File: config.mk
export PLATFORM = asap7
export DESIGN_NAME = sdram_port_arbiter
export DESIGN_NICKNAME = d
export VERILOG_FILES = /design/src/rtl/sdram_port_arbiter.sv
export SDC_FILE = /design/constraint.sdc
export NUM_CORES = 1
export LEC_CHECK = 0
export BUFFER_PORTS_ARGS = -buffer_cell BUFx2_ASAP7_75t_R
export CORE_ASPECT_RATIO = 1.2
export CORE_UTILIZATION = 40
export CORNER = TC
export DETAILED_ROUTE_END_ITERATION = 10
export GPL_ROUTABILITY_DRIVEN = 0
export MAX_ROUTING_LAYER = M5
export PLACE_DENSITY = 0.68
export SYNTH_ARGS = -nofsm -noshare
export SYNTH_HDL_FRONTEND = slang
export SYNTH_SLANG_ARGS = --single-unit
export TNS_END_PERCENT = 50
File: constraint.sdc
# times in ps, capacitances in fF
create_clock -name clk_sys -period 272 [get_ports clk_sys]
set_input_delay 81.6 -clock clk_sys [delete_from_list [all_inputs] [get_ports clk_sys]]
set_output_delay 81.6 -clock clk_sys [all_outputs]
set_load 2 [all_outputs]
File: src/rtl/sdram_port_arbiter.sv
// sdram_port_arbiter: shares one 8-bit SDRAM transaction port between the boot
// loader, the video fetch and the CPU. Fixed priority boot > vid > cpu, a CPU
// starvation guard, and a watchdog that aborts transactions the controller never acks.
module sdram_port_arbiter #(
  parameter int unsigned STARVE_MAX = 4,
  parameter int unsigned TIMEOUT    = 31,
  parameter logic [6:0]  VID_PAGE   = 7'h02
) (
  input  logic        clk_sys,
  input  logic        RESET_n,
  input  logic        boot_req,
  input  logic [22:0] boot_addr,
  input  logic [1:0]  boot_bank,
  input  logic [7:0]  boot_din,
  output logic        boot_ack,
  input  logic        vid_req,
  input  logic [15:0] vid_addr,
  output logic        vid_ack,
  output logic [7:0]  vid_dout,
  input  logic        cpu_req,
  input  logic        cpu_we,
  input  logic [22:0] cpu_addr,
  input  logic [1:0]  cpu_bank,
  input  logic [7:0]  cpu_din,
  output logic        cpu_ack,
  output logic [7:0]  cpu_dout,
  output logic        mem_req,
  output logic        mem_we,
  output logic [22:0] mem_addr,
  output logic [1:0]  mem_bank,
  output logic [7:0]  mem_din,
  input  logic        mem_ack,
  input  logic [7:0]  mem_dout,
  output logic        err
);

  localparam int unsigned SW = $clog2(STARVE_MAX + 1);
  localparam int unsigned WW = $clog2(TIMEOUT + 1);

  typedef enum logic [1:0] {S_IDLE, S_ISSUE, S_DONE} state_t;
  typedef enum logic [1:0] {W_NONE, W_BOOT, W_VID, W_CPU} owner_t;

  state_t        state, state_d;
  owner_t        owner, owner_d, grant;
  logic [SW-1:0] starve, starve_d;
  logic [WW-1:0] wdog, wdog_d;
  logic          starve_full;
  logic          finish;
  logic [7:0]    rd_data;

  logic          mem_req_d, mem_we_d;
  logic [22:0]   mem_addr_d;
  logic [1:0]    mem_bank_d;
  logic [7:0]    mem_din_d;
  logic          boot_ack_d, vid_ack_d, cpu_ack_d;
  logic [7:0]    vid_dout_d, cpu_dout_d;
  logic          err_d;

  assign starve_full = (starve == SW'(STARVE_MAX));

  // Next-state, grant selection, watchdog and completion handling
  always_comb begin
    state_d    = state;
    owner_d    = owner;
    starve_d   = starve;
    wdog_d     = wdog;
    mem_req_d  = mem_req;
    mem_we_d   = mem_we;
    mem_addr_d = mem_addr;
    mem_bank_d = mem_bank;
    mem_din_d  = mem_din;
    boot_ack_d = 1'b0;
    vid_ack_d  = 1'b0;
    cpu_ack_d  = 1'b0;
    vid_dout_d = vid_dout;
    cpu_dout_d = cpu_dout;
    err_d      = err;
    grant      = W_NONE;
    finish     = 1'b0;
    rd_data    = mem_ack ? mem_dout : 8'hFF;

    case (state)
      S_IDLE: begin
        if (boot_req)                    grant = W_BOOT;
        else if (cpu_req && starve_full) grant = W_CPU;
        else if (vid_req)                grant = W_VID;
        else if (cpu_req)                grant = W_CPU;

        if (grant != W_NONE) begin
          state_d   = S_ISSUE;
          owner_d   = grant;
          wdog_d    = '0;
          mem_req_d = 1'b1;
        end

        case (grant)
          W_BOOT: begin
            mem_addr_d = boot_addr;
            mem_bank_d = boot_bank;
            mem_din_d  = boot_din;
            mem_we_d   = 1'b1;
          end
          W_VID: begin
            mem_addr_d = {VID_PAGE, vid_addr};
            mem_bank_d = 2'b00;
            mem_din_d  = 8'h00;
            mem_we_d   = 1'b0;
          end
          W_CPU: begin
            mem_addr_d = cpu_addr;
            mem_bank_d = cpu_bank;
            mem_din_d  = cpu_din;
            mem_we_d   = cpu_we;
          end
          default: ;
        endcase

        // A boot grant with the CPU waiting leaves the starvation count alone
        if (grant == W_VID && cpu_req) begin
          if (!starve_full) starve_d = starve + SW'(1);
        end else if (grant == W_CPU || (grant != W_NONE && !cpu_req)) begin
          starve_d = '0;
        end
      end

      S_ISSUE: begin
        // mem_ack on the final watchdog cycle still counts as a normal completion
        if (mem_ack) begin
          finish = 1'b1;
        end else if (wdog == WW'(TIMEOUT - 1)) begin
          finish = 1'b1;
          err_d  = 1'b1;
        end else begin
          wdog_d = wdog + WW'(1);
        end

        if (finish) begin
          mem_req_d = 1'b0;
          state_d   = S_DONE;
          case (owner)
            W_BOOT: boot_ack_d = 1'b1;
            W_VID: begin
              vid_ack_d  = 1'b1;
              vid_dout_d = rd_data;
            end
            W_CPU: begin
              cpu_ack_d = 1'b1;
              if (!mem_we) cpu_dout_d = rd_data;
            end
            default: ;
          endcase
        end
      end

      S_DONE: state_d = S_IDLE;

      default: state_d = S_IDLE;
    endcase
  end

  // State and output registers with synchronous active-low reset
  always_ff @(posedge clk_sys) begin
    if (!RESET_n) begin
      state    <= S_IDLE;
      owner    <= W_NONE;
      starve   <= '0;
      wdog     <= '0;
      mem_req  <= 1'b0;
      mem_we   <= 1'b0;
      mem_addr <= '0;
      mem_bank <= '0;
      mem_din  <= '0;
      boot_ack <= 1'b0;
      vid_ack  <= 1'b0;
      cpu_ack  <= 1'b0;
      vid_dout <= 8'hFF;
      cpu_dout <= 8'hFF;
      err      <= 1'b0;
    end else begin
      state    <= state_d;
      owner    <= owner_d;
      starve   <= starve_d;
      wdog     <= wdog_d;
      mem_req  <= mem_req_d;
      mem_we   <= mem_we_d;
      mem_addr <= mem_addr_d;
      mem_bank <= mem_bank_d;
      mem_din  <= mem_din_d;
      boot_ack <= boot_ack_d;
      vid_ack  <= vid_ack_d;
      cpu_ack  <= cpu_ack_d;
      vid_dout <= vid_dout_d;
      cpu_dout <= cpu_dout_d;
      err      <= err_d;
    end
  end

endmodule
# Word level (Yosys, flattened, before mapping)
# Index checks and enable logic that the tools add are counted.
# op_classes
div,0
multipliers,0
shift,0
n_reduce_logical,20
n_lt_le_gt_ge,0
mux,29
n_eq_ne,14
bitwise_logic,2
addsub,2
# op_table
op,count
$pmux W23 S3,1
$pmux W8 S3,1
$mux W5,3
$reduce_and A3 Y1,5
$mux W2,7
$ne A2 B2 Y1 const B,5
$pmux W5 S2,1
$mux W3,3
$eq A2 B2 Y1 const B,4
$mux W1,8
$mux W8,1
$reduce_and A4 Y1,2
$eq A2 B1 Y1 const B,3
$pmux W2 S3,1
$reduce_and A2 Y1,3
$reduce_bool A2 Y1,3
$add A5 B1 Y5 const B,1
$eq A5 B5 Y1 const B,1
$pmux W2 S2,1
$add A3 B1 Y3 const B,1
$eq A3 B3 Y1 const B,1
$logic_and A1 B1 Y1,3
$pmux W1 S3,1
$reduce_bool A3 Y1,1
5 further kinds,6
# totals
latch_bits,0
romBits,0
wordCells,82
reg_bits,67
mem_bits_rw,0
out_inout_bits,55
mem_count,0

# Logic depth before layout (Yosys ltp)
# Gate-level depths: netlist of run 1.
# logic_depth
depth_word,10
ltp_mapped,6
mapped_depth_nobuf,4

# Least setup slack after synthesis of run 1
# Ideal clock, no wire load.
# synth_path
path_type,input-to-reg
start,input boot_req
end,register starve[2]
arrival_ps,246.1
t_required_ps,251.6
path_stages,6
path_slack_ps,5.5
path_cell_list,BUFx2 INVx2 BUFx2 BUFx2 AND4x1 AO221x1
# synth_between
elab_chain_cells,7
elab_cells_between_ends,12
classes_between,eq/ne (3); mux (3); reduce/logical (6)
# synth_lines
item,line_no,text
from (decl),11,"input logic boot_req,"
$mux W2 *,84,if (boot_req) grant = W_BOOT;
$mux W2 *,82,case (state)
$reduce_bool A2 Y1,121,end else if (grant == W_CPU || (grant != W_NONE && !cpu_req)) begin
$logic_and A1 B1 Y1,121,
$logic_or A1 B1 Y1,121,
$reduce_bool A2 Y1 (no source line),-,
$reduce_and A3 Y1 (no source line),-,
to (signal assigned),182,starve <= starve_d;
to (decl),45,"logic [SW-1:0] starve, starve_d;"
# Every way passes the cells marked *; elsewhere a longest branch is shown, timed or not. The select of a mux whose other input is x is not followed.
# A chain may end at the register's enable or synchronous reset.

# Worst setup path after layout of run 1
# layout_path
start,register wdog[2]
end,register cpu_dout[5]
# layout_between
elab_chain_cells,5
# layout_lines
item,line_no,text
from (decl),46,"logic [WW-1:0] wdog, wdog_d;"
from (signal assigned),183,wdog <= wdog_d;
$eq A5 B5 Y1,130,end else if (wdog == WW'(TIMEOUT - 1)) begin
$mux W1,130,
$mux W1,128,if (mem_ack) begin
$mux W1,82,
$reduce_and A4 Y1 (no source line),-,
to (signal assigned),193,cpu_dout <= cpu_dout_d;
to (decl),26,"output logic [7:0] cpu_dout,"
# No other way between the ends. The select of a mux whose other input is x is not followed.

==> summary.txt, run 1 <==
Logic synthesis
  – Flops & latches, synth: 67
  – Synth top area share: 0.3655
  – Top cells by area, synth: DFFHQNx1 (37%), OA21x2 (17%), INVx1 (5.6%), AO21x1 (5.6%), AO221x1 (4.6%)
  – Ys Warns: 1
  – Seq/Total Area, Yosys: 0.3655
  – Synthesized area: 53.45 um^2
  – Async SR Flop Fraction: 0
  – Post-Syn Nets: 543
  – Ys flop type: DFFHQNx1
  – Area leader, netlist: DFFHQNx1
  – Mapped Cells: 446
  – Syn avg cell area: 0.1198 um^2
  – Cell variety after synth: 30

Clock network
  – Clock sinks: 67
  – CTS tree: built
  – CTS clock-pin slew for the worst setup and hold paths: 24 ps
  – H-tree levels: 3
  – CTS Buf Count: 9
  – Root buffer cell: BUFx4
  – Post-CTS sizing: 0
  – CTS Buffer Depth: 2
  – Worst-Skew Late Latency: 63 ps
  – Postcts setup bufs: 0
  – Hold-fix buffers, CTS: 0

Final layout
  – Fin cells: 696
  – N_diodes: 0
  – Area added between synthesis and finish: 29.24%
  – Share of cells above drive strength 1: 0.5447
  – Commonest cells after routing, fill and taps aside: BUFx2 (151), OA21x2 (87), INVx1 (69)
  – Most common cell after layout, fill and taps aside: BUFx2
  – Fin nets: 697

Timing
  – Slew HR: 0.7536
  – Setup violations, final: 0
  – Clk_skew: 5.095 ps
  – Setup TNS: 0 ps
  – Worst slew pin tran: 78.86 ps
  – RSZ-0062 raised after global routing: false
  – Final hold violation count: 0
  – Hold slack final: 54.79 ps
  – Period utilization: 0.9132
  – Period minus WS final: 248.4 ps
  – Max-slew violation count: 0
  – Fmax: 4026 MHz
  – Post-route setup slack: 23.60 ps

Placement
  – DP Wirelength: 1000 um
  – Dpl ws: 4.717 ps
  – Port buffer count: 151
  – Placed Cells: 681

Power
  – Final Total Pwr: 752.6 uW
  – Max IR drop VDD: 3.662 mV
  – Leakage: 0.06346 uW
  – Pwr/cell area: 10890 nW/um^2

GRT
  – Global-route wire length before repair: 2106 um
  – Pin count of the biggest net entering global routing: 54
  – GRT overflow: 0
  – Total GRT Usage: 0.1130
  – Vias in the first global route: 4641

Detailed routing
  – Antenna Nets Post-Route: 0
  – Wirelength per Cell: 1.884 um
  – # DRC: 0
  – DR vias: 4715
  – Initial DRT Pass Iterations: 4
  – Number of vias per cell: 6.774
  – Initial DRC count: 161
  – WL final: 1311 um

Worst setup path
  – Critical-path top delay cell: DFFHQNx1
  – CP bufs+invs: 0
  – Crit-path leading delay family: compound AO/OA/AOI/OAI gates
  – Crit Path Max Fanout: 21
  – CP Capture Type: flop
  – Worst-path cell chain: OR4x1 -> NOR2x1 -> OA21x2 -> AO221x2
  – Setup CP Type: flop to flop
  – Max incr delay on CP: 62 ps
  – Worst Path Required: 323 ps
  – Crit path launch type: flop
  – CP arrival: 299 ps

Min path
  – Worst hold path class: primary input to flop

Floorplan
  – Core area: 130.1 um^2
  – Num rows: 46
  – I/O Pins: 152
  – Starting Density: 0.4108
  – Chip Width: 12.55 um
  – Die area: 184.0 um^2
  – Die span in y: 14.66 um

Status
  – Status: finished clean

Flow run
  – Max-cap violations: 0
-- worst register-to-register path, stage by stage (launching register included) --
cell and delay, ps:
DFFHQNx1 62, OR4x1 49, NOR2x1 26, OA21x2 56, AO221x2 43
-- metrics by stage --
stage	instance area, um^2	utilization
2_1_floorplan	53.45	-
3_3_place_gp	67.27	0.5170
3_5_place_dp	67.27	0.5170
4_1_cts	69.08	0.5309
5_1_grt	69.08	0.5309
6_report	69.08	0.5309
-- sequential cells by signal, indices dropped and copies added (netlist names), 2 cells and up --
| signal | cells |
|---|---|
| state | 2 |
| cpu_dout | 8 |
| mem_bank | 2 |
| starve | 3 |
| vid_dout | 8 |
| owner | 2 |
| mem_addr | 23 |
| wdog | 5 |
| mem_din | 8 |
-- final cells by class --
type | instances | area, um^2
Tap cell | 92 | 2.683
Sequential cell | 67 | 19.54
Clock buffer | 12 | 1.589
Fill cell | 718 | 61.03
Multi-Input combinational cell | 270 | 27.91
Timing Repair Buffer | 180 | 13.95
Inverter | 72 | 3.193
Clock inverter | 3 | 0.2187
-- cell families (layout without fill, tap and decap cells) --
logic type / count (synthesis) / in the layout / share of synthesized area
AO/OA/AOI/OAI: 172 / 172 / 0.3508
AND/OR/NAND/NOR: 97 / 97 / 0.1683
XOR/XNOR: 1 / 1 / 0.003001
buffers and inverters: 109 / 267 / 0.1124
flip-flops: 67 / 67 / 0.3655
-- path summary, 6_finish.rpt --
kind	to	slack, ps	start	depth (start not counted)
setup / recovery	cpu_dout[5]$_SDFFE_PN1P_	24	wdog[2]$_SDFFE_PN0P_	4
hold / removal	mem_din[3]$_SDFFE_PN0P_	55	cpu_din[3]	3
setup reg to reg	cpu_dout[5]$_SDFFE_PN1P_	24	wdog[2]$_SDFFE_PN0P_	4
hold reg to reg	mem_req$_SDFFE_PN0P_	59	mem_req$_SDFFE_PN0P_	1
-- layer usage --
layer	vias up	wire, um	track usage
M6	0	0	-
M1	1891	-	-
M3	317	597	0.1656
M4	89	135	0.03838
M7	-	0	-
M5	0	95	0.04556
M2	2418	482	0.1781
-- power breakdown --
group | internal, uW | switching, uW | leakage (uW) | total, uW
combinational | 110 | 95.4 | 0.0463 | 205
sequential | 319 | 7.71 | 0.0149 | 327
clock | 114 | 107 | 0.00229 | 221
total | 542 | 210 | 0.0635 | 753
-- synthesized netlist by cell type, drive strengths merged, types with 2 or more instances --
master	instances
BUF	37
AND3	27
OAI21	2
AND2	12
AO21	34
OA21	87
OR5	3
INV	72
OR2	19
AO32	18
NAND2	3
AND4	20
OR4	4
AND5	2
DFFHQN	67
NOR2	4
OA211	6
OR3	3
AO221	19
AOI211	2
No activity file was read; power rests on OpenSTA's default activity.
==> inputs of run 2 (changes only) <==
- CTS_BUF_LIST: not set -> BUFx16f_ASAP7_75t_R
==> run 2 against run 1 <==
Utilization increased by 1.3 points. Largest power group is now clock. Non-clock buffer count unchanged. Critical path depth stayed put. First-iteration DRC count decreased by 30%. Highest routed layer unchanged. Cell count did not move.
==> summary.txt, run 2 (synthesis gave the netlist of run 1 again) <==
Floorplan
  – Starting Density: 0.4108 (unchanged)
  – Chip Width: 12.55 um (unchanged)
  – Die area: 184.0 um^2 (unchanged)
  – I/O Pins: 152 (unchanged)
  – Core area: 130.1 um^2 (unchanged)
  – Num rows: 46 (unchanged)
  – Die span in y: 14.66 um (unchanged)

Final layout
  – N_diodes: 0 (unchanged)
  – Most common cell after layout, fill and taps aside: BUFx2
  – Area added between synthesis and finish: 32.49%
  – Max FFs per register: 23 (unchanged)
  – Most flop-heavy register: mem_addr
  – Commonest cells after routing, fill and taps aside: BUFx2 (151), OA21x2 (87), INVx1 (69)
  – Fill cell count: 713 (-0.70%)
  – Post-route cell area: 70.82 um^2 (+2.5%)
  – Fin util: 0.5443 (+0.01334)
  – Share of cells above drive strength 1: 0.5447 (unchanged)
  – Fin nets: 697 (unchanged)

Worst setup path
  – CP Capture Type: flop
  – Number of cells on the critical path: 4 (unchanged)
  – Crit Path Max Fanout: 21 (unchanged)
  – Max incr delay on CP: 58 ps (-4 ps)
  – Crit path launch type: flop
  – Worst Path Required: 305 ps (-17 ps)
  – Critical-path top delay cell: DFFHQNx1
  – Worst-path cell chain: OR4x1 -> NOR2x1 -> OA21x2 -> AO221x2
  – CP arrival: 277 ps (-22 ps)
  – CP bufs+invs: 0 (unchanged)
  – Setup CP Type: flop to flop
  – Worst R2R Path Depth: 4 (unchanged)
  – Crit-path leading delay family: compound AO/OA/AOI/OAI gates

Clock network
  – CTS tree: built
  – Post-CTS sizing: 0 (unchanged)
  – Root buffer cell: BUFx16f
  – H-tree levels: 3 (unchanged)
  – CTS Buf Count: 9 (unchanged)
  – CTS clock-pin slew for the worst setup and hold paths: 11 ps (-13 ps)
  – Postcts setup bufs: 0 (unchanged)
  – Hold-fix buffers, CTS: 0 (unchanged)
  – CTS Buffer Depth: 2 (unchanged)
  – Clock sinks: 67 (unchanged)
  – Worst-Skew Late Latency: 47 ps (-16 ps)

GRT
  – GRT overflow: 0 (unchanged)
  – Pin count of the biggest net entering global routing: 54 (unchanged)
  – Total GRT Usage: 0.1135 (+0.0004960)
  – Global-route wire length before repair: 2111 um (+0.24%)
  – Vias in the first global route: 4648 (+0.15%)

Power
  – Internal power: 691.1 uW (+27%)
  – Register share of total power: 0.358 (-0.076)
  – Max IR drop VDD: 6.102 mV (+67%)
  – Clock power share: 0.421 (+0.128)
  – Leakage: 0.06661 uW (+5.0%)
  – Sw Share: 0.2555 (-0.02360)
  – Pwr/cell area: 13110 nW/um^2 (+20%)
  – Comb pwr share: 0.221 (-0.052)
  – Switching power total: 237.2 uW (+13%)

Timing
  – Period utilization: 0.8966 (-0.01662)
  – Clk_skew: 4.036 ps (-1.059 ps)
  – Hold slack final: 58.75 ps (+3.961 ps)
  – Final hold violation count: 0 (unchanged)
  – RSZ-0062 raised after global routing: false
  – Fmax: 4100 MHz (+1.9%)
  – Period minus WS final: 243.9 ps (-4.521 ps)
  – Slew HR: 0.7680 (+0.01441)
  – Setup violations, final: 0 (unchanged)
  – Setup TNS: 0 ps (unchanged)
  – Post-route setup slack: 28.12 ps (+4.521 ps)
  – Max-slew violation count: 0 (unchanged)
  – Worst slew pin tran: 74.25 ps (-4.611 ps)

Detailed routing
  – Number of vias per cell: 6.731 (-0.64%)
  – Initial DRT Pass Iterations: 4 (unchanged)
  – DRT M2 WL: 484 um (+0.41%)
  – # DRC: 0 (unchanged)
  – M4 WL post-DR: 132 um (-2.2%)
  – WL final: 1316 um (+0.38%)
  – Initial DRC count: 113 (-30%)
  – Top routing layer used: M5
  – Routed wl M3: 605 um (+1.3%)
  – Antenna Nets Post-Route: 0 (unchanged)
  – DR vias: 4685 (-0.64%)
  – Wirelength per Cell: 1.891 um (+0.38%)

Placement
  – Placed cell areas: 67.27 um^2 (unchanged)
  – DP Wirelength: 1000 um (unchanged)
  – Dpl ws: 4.717 ps (unchanged)
  – Port buffer count: 151 (unchanged)

Min path
  – Hold path depth: 1 (-2)
  – Worst hold path class: flop to flop

Flow run
  – Max-cap violations: 0 (unchanged)

Status
  – Status: finished clean
run 2: cell count changes in the layout (fill, tap and decap cells not counted):
cell     delta
BUFx4f      -2
BUFx4       -9
BUFx16f    +10
INVx2       +2
BUFx24      -1
run 2: area by class of cell:
class                      count  area [um^2]  area share
clock buffer                  10        3.208     0.04530
clock inverter                 5       0.3353    0.004735
inverter                      72        3.193     0.04509
multi-input combinational    270        27.91      0.3941
sequential                    67        19.54      0.2759
tap                           92        2.683     0.03788
timing repair buffer         180        13.95      0.1970
run 2: through the flow:
| stage | std cells | power (uW) |
|---|---|---|
| after global placement | 681 | 543.1 |
| after CTS | 696 | 932.3 |
| final | 696 | 928.4 |
| after floorplan | 446 | 477.6 |
| after global routing | 696 | 952.2 |
| after detailed placement | 681 | 544.2 |
run 2: metal layers:
metal	GRT usage	vias up
M1	-	1891
M2	0.1784	2399
M3	0.1661	312
M4	0.03965	83
M5	0.04556	0
M6	-	0
M7	-	-
run 2: power by group through the flow:
stage	combinational, uW	clock [uW]	sequential, uW
after floorplan	139	0	339
after global placement	204	0	339
after detailed placement	205	0	339
after CTS	206	394	333
after global routing	215	404	333
final	205	391	332
run 2: path summary, 6_finish.rpt:
kind	startpoint	end	slack [ps]
max	wdog[2]$_SDFFE_PN0P_	cpu_dout[5]$_SDFFE_PN1P_	28
min	mem_req$_SDFFE_PN0P_	mem_req$_SDFFE_PN0P_	59
max reg2reg	wdog[2]$_SDFFE_PN0P_	cpu_dout[5]$_SDFFE_PN1P_	28
min reg2reg	mem_req$_SDFFE_PN0P_	mem_req$_SDFFE_PN0P_	59
